File: config.mk
export PLATFORM = asap7
export DESIGN_NAME = miriscv_irq_ctrl
export DESIGN_NICKNAME = d
export VERILOG_FILES = /design/src/rtl/miriscv_irq_ctrl.sv
export SDC_FILE = /design/constraint.sdc
export NUM_CORES = 1
export LEC_CHECK = 0
export CORE_ASPECT_RATIO = 0.8
export CORE_UTILIZATION = 68
export CORNER = BC
export DETAILED_ROUTE_END_ITERATION = 10
export DONT_BUFFER_PORTS = 1
export PLACE_DENSITY = 0.87
export SKIP_LAST_GASP = 1
export SLEW_MARGIN = 20
export SYNTH_ARGS = -nofsm -noshare
export SYNTH_HDL_FRONTEND = slang
export SYNTH_SLANG_ARGS = --single-unit
File: constraint.sdc
# times in ps, capacitances in fF
create_clock -name clk_i -period 400 [get_ports clk_i]
set_clock_uncertainty 10 [all_clocks]
set_input_delay 40 -clock clk_i [delete_from_list [all_inputs] [get_ports clk_i]]
set_output_delay 40 -clock clk_i [all_outputs]
set_load 2 [all_outputs]
File: src/rtl/miriscv_irq_ctrl.sv
// -----------------------------------------------------------------------------
// miriscv_irq_ctrl
//
// Edge-triggered interrupt controller for a single-hart core without nesting.
// Rising edges on the request lines are latched into a pending register. The
// lowest-index pending line that is enabled is presented to the core. The
// presented line is held until the core acknowledges it (trap entry) or until
// its enable is withdrawn. An acknowledged line stays in service until mret,
// and its pending bit is cleared at that point.
//
// Ports
//   clk_i          clock, all state changes on the rising edge
//   rst_i          synchronous active-high reset
//   irq_req_i      interrupt request lines (rising-edge sensitive)
//   mie_i          per-line enable mask
//   mstatus_mie_i  global interrupt enable
//   irq_ack_i      core entered the trap for the presented interrupt
//   irq_ret_i      core executed mret
//   irq_o          interrupt request to the core (registered)
//   irq_id_o       index of the presented / in-service line
//   irq_cause_o    mcause value for irq_id_o
//   irq_pend_o     pending register contents
// -----------------------------------------------------------------------------
module miriscv_irq_ctrl #(
    parameter int NUM_IRQ = 32
) (
    input  logic               clk_i,
    input  logic               rst_i,
    input  logic [NUM_IRQ-1:0] irq_req_i,
    input  logic [NUM_IRQ-1:0] mie_i,
    input  logic               mstatus_mie_i,
    input  logic               irq_ack_i,
    input  logic               irq_ret_i,
    output logic               irq_o,
    output logic [4:0]         irq_id_o,
    output logic [31:0]        irq_cause_o,
    output logic [NUM_IRQ-1:0] irq_pend_o
);

    localparam logic [1:0] IDLE  = 2'd0;
    localparam logic [1:0] REQ   = 2'd1;
    localparam logic [1:0] SERVE = 2'd2;

    logic [1:0]         state_q, state_d;
    logic [NUM_IRQ-1:0] req_q;
    logic [NUM_IRQ-1:0] pend_q, pend_d;
    logic [4:0]         id_q, id_d;
    logic               irq_q;

    logic [NUM_IRQ-1:0] rise;
    logic [NUM_IRQ-1:0] eligible;
    logic [NUM_IRQ-1:0] id_oh;
    logic [NUM_IRQ-1:0] pend_clr;
    logic               sel_valid;
    logic [4:0]         sel_id;
    logic               cur_enabled;

    assign rise     = irq_req_i & ~req_q;
    assign eligible = pend_q & mie_i;

    // Descending scan so the lowest eligible index is the last one written.
    always_comb begin
        sel_valid = 1'b0;
        sel_id    = 5'd0;
        for (int i = NUM_IRQ - 1; i >= 0; i--) begin
            if (eligible[i]) begin
                sel_valid = 1'b1;
                sel_id    = 5'(i);
            end
        end
    end

    // One-hot form of id_q avoids indexing mie_i/pend with an id that could
    // exceed the line count when NUM_IRQ < 32.
    always_comb begin
        for (int i = 0; i < NUM_IRQ; i++) begin
            id_oh[i] = (id_q == 5'(i));
        end
    end

    assign cur_enabled = |(id_oh & mie_i);

    always_comb begin
        state_d  = state_q;
        id_d     = id_q;
        pend_clr = '0;
        case (state_q)
            IDLE: begin
                if (mstatus_mie_i && sel_valid) begin
                    state_d = REQ;
                    id_d    = sel_id;
                end
            end
            REQ: begin
                // Acknowledge takes precedence over a simultaneous withdraw.
                if (irq_ack_i) begin
                    state_d = SERVE;
                end else if (!cur_enabled || !mstatus_mie_i) begin
                    state_d = IDLE;
                end
            end
            SERVE: begin
                if (irq_ret_i) begin
                    state_d  = IDLE;
                    pend_clr = id_oh;
                end
            end
            default: begin
                state_d = IDLE;
            end
        endcase
    end

    // A new rise wins over a clear landing on the same bit.
    assign pend_d = (pend_q & ~pend_clr) | rise;

    always_ff @(posedge clk_i) begin
        if (rst_i) begin
            state_q <= IDLE;
            req_q   <= '0;
            pend_q  <= '0;
            id_q    <= 5'd0;
            irq_q   <= 1'b0;
        end else begin
            state_q <= state_d;
            req_q   <= irq_req_i;
            pend_q  <= pend_d;
            id_q    <= id_d;
            irq_q   <= (state_d == REQ);
        end
    end

    assign irq_o       = irq_q;
    assign irq_id_o    = id_q;
    assign irq_cause_o = {1'b1, 26'd0, id_q};
    assign irq_pend_o  = pend_q;

endmodule

==> results.md, run 1 <==
- Post-synth top area cell: DFFHQNx1
- Clock Pin Slew Worst Setup and Hold Paths: 30 ps
- Worst setup path startpoint: irq_id_o[0]
- Seq/Total Area, Yosys: 39.0%
- Delay of the slowest cell on the worst path: 79 ps
- Synth Area per Inst: 0.122 sq um
- Clock share of power: 27.2%
- Period utilization: 73.8%
- Largest family of logic cells by synthesized area: simple AND/OR/NAND/NOR gates
- WP data required: 438 ps
- Placed Area: 52.2 sq um
- Effective utilization at floorplan: between 70% and 80%
- Syn Inst Count: 433
- Arrival time at the worst endpoint: 333 ps
- Setup WS post-layout: 105 ps
- CP Max Fanout: 14
- CP Class: reg -> reg
- Post-DP HPWL: ~940 um
- Worst-Skew Late Latency: about 49 ps
- Layout area overhead: 11.1%
- Top FF cell, synth: DFFHQNx1
- Top post-synthesis cells by area: DFFHQNx1, AO32x1, AND2x2, BUFx2, OR3x1
- Count of final setup violators: 0
- Largest net degree at the start of global routing: 38
- Finished Cell Area: 58.9 sq um
- CTS tree: built
- Pint: 439 uW
- CP max stage cell: DFFHQNx1
- 1st-iter DRT viols: ~150
- Critical-path cell list: NAND2x1 -> INVx1 -> AND3x1 -> OA21x2 -> OR5x1 -> OR4x1 -> OA21x2 -> OA21x2
- FFs w/ async S/R, synth: 0%
- # diodes: 0
- Crit path capture type: flip-flop
- Die height: 9.90 um
- Post-Syn Area: 53.0 sq um
- Share of the synthesized area in the top cell type: 39.0%
- Post-synth top cells: DFFHQNx1, AND2x2, INVx1, BUFx2, AO32x1
- Power Dens Cells: 11200 nW/um^2
- Total CTS buffers: 9
- Max-cap viol count: 0
- Xor and xnor fraction of the mapped netlist area: 0%
- Vias: roughly 4300
- Top Family by Delay on Critical Path: simple AND/OR/NAND/NOR gates
- Routed Antenna Nets: 0
- Switching Fraction: around a third
- # H-tree levels: 3
- Clock Tree Buf Depth: 2
- Worst path most repeated cell: OA21x2
- #FFs+latches synth: 71
- Dpl ws: 111 ps
- Global placer's final weighted congestion: 0.639
- Compound-cell area share of the yosys netlist: 22.4%
- Die Area: 118 sq um
- Final #Nets: 561
- Hold_sp: irq_req_i[9]
- Tmin final: 295 ps
- Global Route Usage Sum: 13.3%
- Top-count cell post-synth: DFFHQNx1
- Worst R2R Start: irq_id_o[0]
- Peak supply drop: between 4 and 5 mV
- Yosys warnings: 1
- Cell Rows: 28
- Worst Tran Pin Value: 160 ps
- Sw power: 223 uW
- WL final: 1.28 mm
- Io pins: 139
- Combinational share of power: around a quarter
- Clk sinks: 71
- Unrepaired setup endpoints after global routing: false
- Slew margin rel.: 50.0%
- Simple-Gate Fraction of Synth Area: 25.6%
- Share of post-route cells with drive strength above 1: 36.9%
- Adder-cell area share of the yosys netlist: 0%
- Final setup TNS: 0 ps
- Distinct cells, synth: 34
- Status: finished, final reports clean
- Worst Path Buf+Inv: 1
- WL/cell: 2.32 um
- Vias in the first global route: 3876
- Post-route DRC violation count: 0
- Reg power frac: 46.3%
- Worst min path class: in -> reg
- Via/cell ratio: ~7.8
- First-pass GRT wire length: 1.93 mm
- Drt first pass iters: 4
- Final Hold Fails: 0
- Pleak: 0.0349 uW
- Port bufs: 0
- Util after Layout: 79.3%
- Root Driver: BUFx2
- Grt total ovfl: 0
- Max-slew violations: 0
- Core area: 74.3 sq um
- CP Launch Type: flip-flop
- Finished Layout Cells: 552
- Die W: 11.9 um
- Maximum clock frequency: roughly 3400 MHz
- Placed Cells: 467
- Post-CTS Resized: 0
==> path summary, 6_finish.rpt <==
kind,slack [ps],cells after the start,endpoint
max,105,8,state_q[0]
min,3,3,req_q[9]
max reg2reg,105,8,state_q[0]
min reg2reg,25,1,irq_pend_o[1]
==> metal layers <==
layer,global-route usage [%],vias to the layer above,share of wire (%),wire length (um)
M6,0,0,0,0
M4,7.98,109,19,244
M1,-,1594,-,-
M3,24.2,463,42,544
M2,27.5,2131,31,394
M5,5.89,0,7.8,100
M7,0,-,0,0
==> kinds of logic after synthesis <==
logic type	count (synthesis)
flip-flops	71
buffers and inverters	111
other	2
AO/OA/AOI/OAI	99
AND/OR/NAND/NOR	150
==> cells in the final DEF (no fill, tap or decap), types with 5 or more instances in the layout <==
cell | netlist | layout
BUFx2 | 43 | 79
OR3x1 | 28 | 28
INVx2 | 13 | 13
OR4x1 | 15 | 15
AND4x1 | 5 | 5
OA21x2 | 17 | 17
AO22x1 | 7 | 7
NAND2x1 | 22 | 22
INVx1 | 46 | 46
AO32x1 | 41 | 41
AO21x1 | 8 | 8
AND2x2 | 48 | 48
NOR2x1 | 7 | 7
TIELOx1 | 1 | 26
DFFHQNx1 | 71 | 71
AO221x1 | 7 | 7
AND3x1 | 18 | 18
==> power by group through the flow <==
stage | registers (uW) | logic, uW | clock network, uW
floorplan | 310 | 159 | 0
global placement | 315 | 155 | 0
detailed placement | 316 | 156 | 0
CTS | 306 | 172 | 179
global route | 308 | 181 | 187
finish | 307 | 175 | 180
==> timing repair <==
action | in CTS | in global routing
setup buffers | 0 | 0
endpoints found under the hold margin | 68 | 1
hold buffers | 69 | 1
==> registers in the layout (all words and copies together) (netlist names) <==
register / cells
irq_id_o: 5
req_q: 32
irq_pend_o: 32
state_q: 2
==> tightest hold or removal path, stage by stage <==
cell    delay [ps]
BUFx2           10
AND2x2          14
BUFx2           12
==> through the flow <==
stage / power, uW / hold WS (ps)
floorplan: 468 / 24.9
global placement: 470 / 24.9
detailed placement: 472 / 25.4
CTS: 658 / 0.890
global route: 677 / 1.12
finish: 662 / 2.96
==> final cells by class <==
cell class	count	area (sq um)
timing repair buffer	71	5.25
clock inverter	5	0.481
inverter	63	3.11
tie	27	1.18
sequential	71	20.7
multi-input combinational	249	25.5
clock buffer	10	1.09
tap	56	1.63
fill	372	15.4
Note: power is estimated with default switching activity, not from simulation.
==> inputs of run 2 (changes only) <==
CORE_UTILIZATION = 57   (was 68)
PLACE_DENSITY = 0.78   (was 0.87)
clock period = 260 ps   (was 400 ps; I/O delays follow)
==> run 2 against run 1 <==
Effect of this change:
- worst setup slack got worse by 93 ps
- via count up 5.8%
- power rose by 79%
- combinational power increased by 78%
- utilization is 8.3 points lower
- cell area increased by 8.4%
- register-to-register slack got worse by 93 ps
- hold slack better by 0.098 ps
- sequential share of layout area shrank 2.7 points
- global-route usage fell by 1.3 points
- critical path depth increased by 3
- highest routed layer is now M6
==> results.md, run 2 (synthesis gave the netlist of run 1 again) <==
- Status: finished, final reports clean
- Port bufs: 0 (unchanged)
- Combinational share of power: 26.4% (about the same)
- Final #Nets: 612 (+9.1%)
- Max-cap viol count: 0 (unchanged)
- Routed Antenna Nets: 0 (unchanged)
- Tmin final: 248 ps (-46.8 ps)
- Area occupied by multi-input gates: 25.5 sq um (unchanged)
- Grt total ovfl: 0 (unchanged)
- Unrepaired setup endpoints after global routing: false
- WL final: 1.35 mm (+5.5%)
- Share of post-route cells with drive strength above 1: 42.9% (+6.0 points)
- Global placer's final weighted congestion: 0.588 (-7.9%)
- Pleak: 0.0387 uW (+11%)
- CP Launch Type: flip-flop
- WP data required: 290 ps (-148 ps)
- Maximum clock frequency: 4030 MHz (+19%)
- 1st-iter DRT viols: 146 (+0.69%)
- Io pins: 139 (unchanged)
- Hold_sp: irq_ret_i
- Worst Tran Pin Value: 87.8 ps (-72.1 ps)
- Die height: 10.6 um (+7.4%)
- Hold path cells: 4 (+1)
- Count of final setup violators: 0 (unchanged)
- Sw power: 345 uW (+55%)
- Layout area overhead: 20.4%
- Switching Fraction: 29.1% (-4.5 points)
- Max-slew violations: 0 (unchanged)
- Die W: 12.8 um (+7.7%)
- Core area: 89.9 sq um (+21%)
- Final setup TNS: 0 ps (unchanged)
- Clock Pin Slew Worst Setup and Hold Paths: 17 ps (-13 ps)
- Clock share of power: 34.6% (+7.4 points)
- Vias: 4547 (+5.8%)
- Power Dens Cells: 18500 nW/um^2 (+65%)
- Post-CTS Setup Inserts: 0 (unchanged)
- Commonest non-fill, non-tap cell in the layout: BUFx2
- CP Class: reg -> reg
- Final Hold Fails: 0 (unchanged)
- CTS tree: built
- WL/cell: 2.22 um (-4.5%)
- Worst R2R Start: irq_pend_o[27]
- Fillers: 474 (+27%)
- Global Route Usage Sum: 11.9% (-1.3 points)
- Slew margin rel.: 72.6% (+23 points)
- Post-DP HPWL: 1.01 mm (+7.1%)
- Effective utilization at floorplan: 59.0% (-12 points)
- Reg power frac: 39.1% (-7.2 points)
- Via/cell ratio: 7.45 (-4.2%)
- Vias in the first global route: 4254 (+9.8%)
- Worst setup path startpoint: irq_pend_o[27]
- # diodes: 0 (unchanged)
- Peak supply drop: 8.91 mV (+110%)
- Pint: 839 uW (+91%)
- Period utilization: 95.5% (+22 points)
- Commonest cells after routing, fill and taps aside: BUFx2, DFFHQNx1, AND2x2, INVx1, AO32x1
- Drt first pass iters: 4 (unchanged)
- FF+latch area: 20.7 sq um (unchanged)
- Worst-Skew Late Latency: 47 ps (-3 ps)
- Largest net degree at the start of global routing: 37 (-2.6%)
- Reg2Reg Depth: 11 (+3)
- Cell Rows: 31 (+11%)
- Total Power: 1180 uW (+79%)
- Die Area: 136 sq um (+16%)
- Worst min path class: in -> reg
- # H-tree levels: 3 (unchanged)
- Post-route DRC violation count: 0 (unchanged)
- First-pass GRT wire length: 2.06 mm (+6.5%)
- Arrival time at the worst endpoint: 278 ps (-55 ps)
- Total CTS buffers: 9 (unchanged)
- Root Driver: BUFx4
- CP Max Fanout: 4 (-10)
- Clk sinks: 71 (unchanged)
- Crit path capture type: flip-flop
- Clock Tree Buf Depth: 2 (unchanged)
-- run 2: worst paths after layout --
path | to | slack [ps]
max | irq_id_o[1] | 12
min | state_q[1] | 3
max reg2reg | irq_id_o[1] | 12
min reg2reg | irq_pend_o[1] | 24
-- run 2: area by class of cell --
class | instances | share of cell area, %
timing repair buffer | 122 | 14.2
tap | 62 | 2.83
clock buffer | 15 | 3.83
inverter | 63 | 4.86
sequential | 71 | 32.4
tie | 27 | 1.85
multi-input combinational | 249 | 39.9
clock inverter | 1 | 0.160
-- run 2: power groups by stage --
stage	combinational, uW	clock [uW]	sequential (uW)
6_report	312	409	463
5_1_grt	323	421	464
4_1_cts	303	408	463
3_5_place_dp	268	0	476
3_3_place_gp	266	0	475
2_1_floorplan	244	0	476
-- run 2: repair_timing --
item	in CTS	in global routing
hold buffers	101	9
endpoints found under the hold margin	71	6
resized for setup	0	0
-- run 2: worst max-delay path, cell delays in order, from the launching register on --
cell and delay, ps:
DFFHQNx1 44, INVx3 14, AOI22x1 14, OA211x2 32, INVx1 7, OR2x2 16
OA21x2 19, OR2x2 19, AND4x1 22, BUFx2 13, AO32x1 16, BUFx2 13
-- run 2: layer usage --
metal,share of wire (%),GRT usage (%),wire length [um],up-vias
M1,-,-,-,1697
M5,8.6,5.73,116,2
M4,16,6.32,212,112
M7,0,0,0,-
M3,43,22.6,586,428
M2,32,24.1,436,2308
M6,0.15,0,2,0
-- run 2: stage by stage --
| stage | cells | setup WS [ps] | utilization [%] | hold slack (ps) | cell area (sq um) |
|---|---|---|---|---|---|
| 6_report | 610 | 11.7 | 71.0 | 3.06 | 63.9 |
| 5_1_grt | 610 | 3.54 | 71.0 | 3.31 | 63.9 |
| 4_1_cts | 601 | 23.4 | 70.3 | -11.2 | 63.2 |
| 3_5_place_dp | 484 | 22.0 | 59.3 | 19.8 | 53.3 |
| 3_3_place_gp | 484 | 26.2 | 59.3 | 19.7 | 53.3 |
| 2_1_floorplan | 458 | 31.9 | - | 19.5 | 54.1 |
==> inputs of run 3 (changes only) <==
--- a/config.mk
+++ b/config.mk
@@ -10,2 +10,3 @@
 export CORNER = BC
+export CTS_CLUSTER_DIAMETER = 20
 export DETAILED_ROUTE_END_ITERATION = 10
==> constraint.sdc (replaced) <==
# times in ps, capacitances in fF
create_clock -name clk_i -period 260 [get_ports clk_i]
set_clock_uncertainty 10 [all_clocks]
set_input_delay 65 -clock clk_i [delete_from_list [all_inputs] [get_ports clk_i]]
set_output_delay 65 -clock clk_i [all_outputs]
set_load 2 [all_outputs]
==> run 3 against run 2 <==
Effect of this change:
- combinational power shrank 15%
- utilization shrank 8.9 points
- clock power shrank 4%
- critical path depth shrank 3
- fmax grew 1.5%
- flip-flop and latch count is the same
- die area is the same
- final cell count shrank 18%
- global-route usage shrank 1.2 points
- largest cell class unchanged
==> results.md, run 3 (synthesis gave the netlist of run 1 again) <==
- DRT M2 WL: 399 um (-8.5%)
- Commonest cells after routing, fill and taps aside: DFFHQNx1, AND2x2, INVx1, AO32x1, OR3x1
- Period utilization: 94.0% (-1.4 points)
- Peak supply drop: 12.8 mV (+44%)
- Worst R2R Start: irq_id_o[0]
- WP data required: 296 ps (+6 ps)
- WL/cell: 2.44 um (+10%)
- Max-slew violations: 0 (unchanged)
- Slew margin rel.: 73.3% (+0.73 points)
- Crit path capture type: flip-flop
- Placed Cells: 485 (+0.21%)
- Die Area: 136 sq um (unchanged)
- Worst hold path endpoint: req_q[10]
- WL final: 1.22 mm (-9.7%)
- Count of final setup violators: 0 (unchanged)
- Maximum clock frequency: 4090 MHz (+1.5%)
- Port bufs: 0 (unchanged)
- R2R Setup Slk: 15 ps (+4 ps)
- Tmin final: 245 ps (-3.74 ps)
- CP Class: reg -> reg
- Grt total ovfl: 0 (unchanged)
- Final #Nets: 503 (-18%)
- Commonest non-fill, non-tap cell in the layout: DFFHQNx1
- CP Max Fanout: 7 (+3)
- Io pins: 139 (unchanged)
- Post-CTS Setup Inserts: 0 (unchanged)
- Total CTS buffers: 9 (unchanged)
- First-pass GRT wire length: 1.80 mm (-12%)
- FF-to-FF End: state_q[0]
- Util after Layout: 62.1% (-8.9 points)
- Die W: 12.8 um (unchanged)
- Unrepaired setup endpoints after global routing: false
- Vias in the first global route: 3666 (-14%)
- WL M4: 214 um (+0.94%)
- Root Driver: BUFx4
- M3 wire len: 476 um (-19%)
- Effective utilization at floorplan: 59.0% (unchanged)
- Status: finished, final reports clean
- Drt first pass iters: 4 (unchanged)
- Core area: 89.9 sq um (unchanged)
- Hold_sp: irq_req_i[10]
- Arrival time at the worst endpoint: 280 ps (+2 ps)
- Global placer's final weighted congestion: 0.605 (+2.8%)
- Cell Rows: 31 (unchanged)
- Via/cell ratio: 7.87 (+5.6%)
- Power Dens Cells: 20100 nW/um^2 (+8.7%)
- Pleak: 0.0337 uW (-13%)
- Worst min path class: in -> reg
- Post-DP HPWL: 986 um (-2.3%)
- Clk sinks: 71 (unchanged)
- 1st-iter DRT viols: 179 (+23%)
- Vias: 3945 (-13%)
- CTS tree: built
- Finished Layout Cells: 501 (-18%)
- Post-route DRC violation count: 0 (unchanged)
- Max-cap viol count: 0 (unchanged)
- Share of post-route cells with drive strength above 1: 28.7% (-14 points)
- Routed Antenna Nets: 0 (unchanged)
- Hold path cells: 1 (-3)
- Clock Pin Slew Worst Setup and Hold Paths: 18 ps (about the same)
- Clock Tree Buf Depth: 2 (unchanged)
- Reg2Reg Depth: 8 (-3)
- Total Power: 1120 uW (-5.0%)
- Worst-Skew Late Latency: 48 ps (about the same)
- # diodes: 0 (unchanged)
- # H-tree levels: 3 (unchanged)
- Worst Tran Pin Value: 85.5 ps (-2.34 ps)
- Final setup TNS: 0 ps (unchanged)
- Global Route Usage Sum: 10.8% (-1.2 points)
- Final Hold Fails: 0 (unchanged)
- Largest net degree at the start of global routing: 37 (unchanged)
- Cts hold-fix bufs: 0 (-100%)
- Post-CTS Resized: 0 (unchanged)
- CP Launch Type: flip-flop
- Die height: 10.6 um (unchanged)
- Layout area overhead: 5.28%
run 3: cell types whose count changed in the layout (fill, tap and decap cells not counted):
cell,delta
INVx5,-1
BUFx12,-1
BUFx4f,+1
BUFx3,+1
BUFx2,-110
INVx6,+1
run 3: cell type report:
class / instances / area, sq um
Fill cell: 494 / 34.1
Tap cell: 62 / 1.81
Tie cell: 27 / 1.18
Timing Repair Buffer: 13 / 1.14
Inverter: 63 / 3.11
Clock buffer: 15 / 2.33
Clock inverter: 1 / 0.117
Multi-Input combinational cell: 249 / 25.5
Sequential cell: 71 / 20.7
run 3: how the worst max path moves through the flow:
stage / start / end / slack, ps / cells after the start
floorplan: irq_id_o[0] / state_q[0] / 32 / 8
global placement: mie_i[21] / irq_id_o[0] / 18 / 8
detailed placement: irq_id_o[0] / state_q[0] / 16 / 8
CTS: irq_id_o[0] / state_q[0] / 16 / 8
global route: irq_id_o[0] / state_q[0] / 11 / 8
finish: irq_id_o[0] / state_q[0] / 15 / 8
run 3: per-layer routing:
metal / share of wire, % / global-route usage [%] / vias up
M2: 33 / 22.3 / 1952
M5: 11 / 6.76 / 2
M1: - / - / 1479
M3: 39 / 18.0 / 400
M6: 0 / 0 / 0
M4: 17 / 6.62 / 112
M7: 0 / 0 / -
run 3: where the power goes:
group	internal, uW	total, uW	switching, uW
registers	446	468	22.7
logic	112	265	153
clock network	237	391	154
total	795	1120	330
run 3: per-stage QoR:
stage                     setup WS, ps  hold WS (ps)  instance area [sq um]
after floorplan                   31.9          24.9                   54.1
after global placement            18.2          24.9                   53.4
after detailed placement          15.8          25.4                   53.4
after CTS                         16.1          6.08                   55.8
after global routing              10.8          3.62                   55.8
final                             15.5          6.79                   55.8
run 3: critical path, cell delays in order, from the launching register on:
cell      delay, ps
DFFHQNx1         64
INVx5            16
AND2x4           22
AO22x1           20
AO32x1           22
OR5x1            32
OR4x1            23
OA21x2           17
OA21x2           16
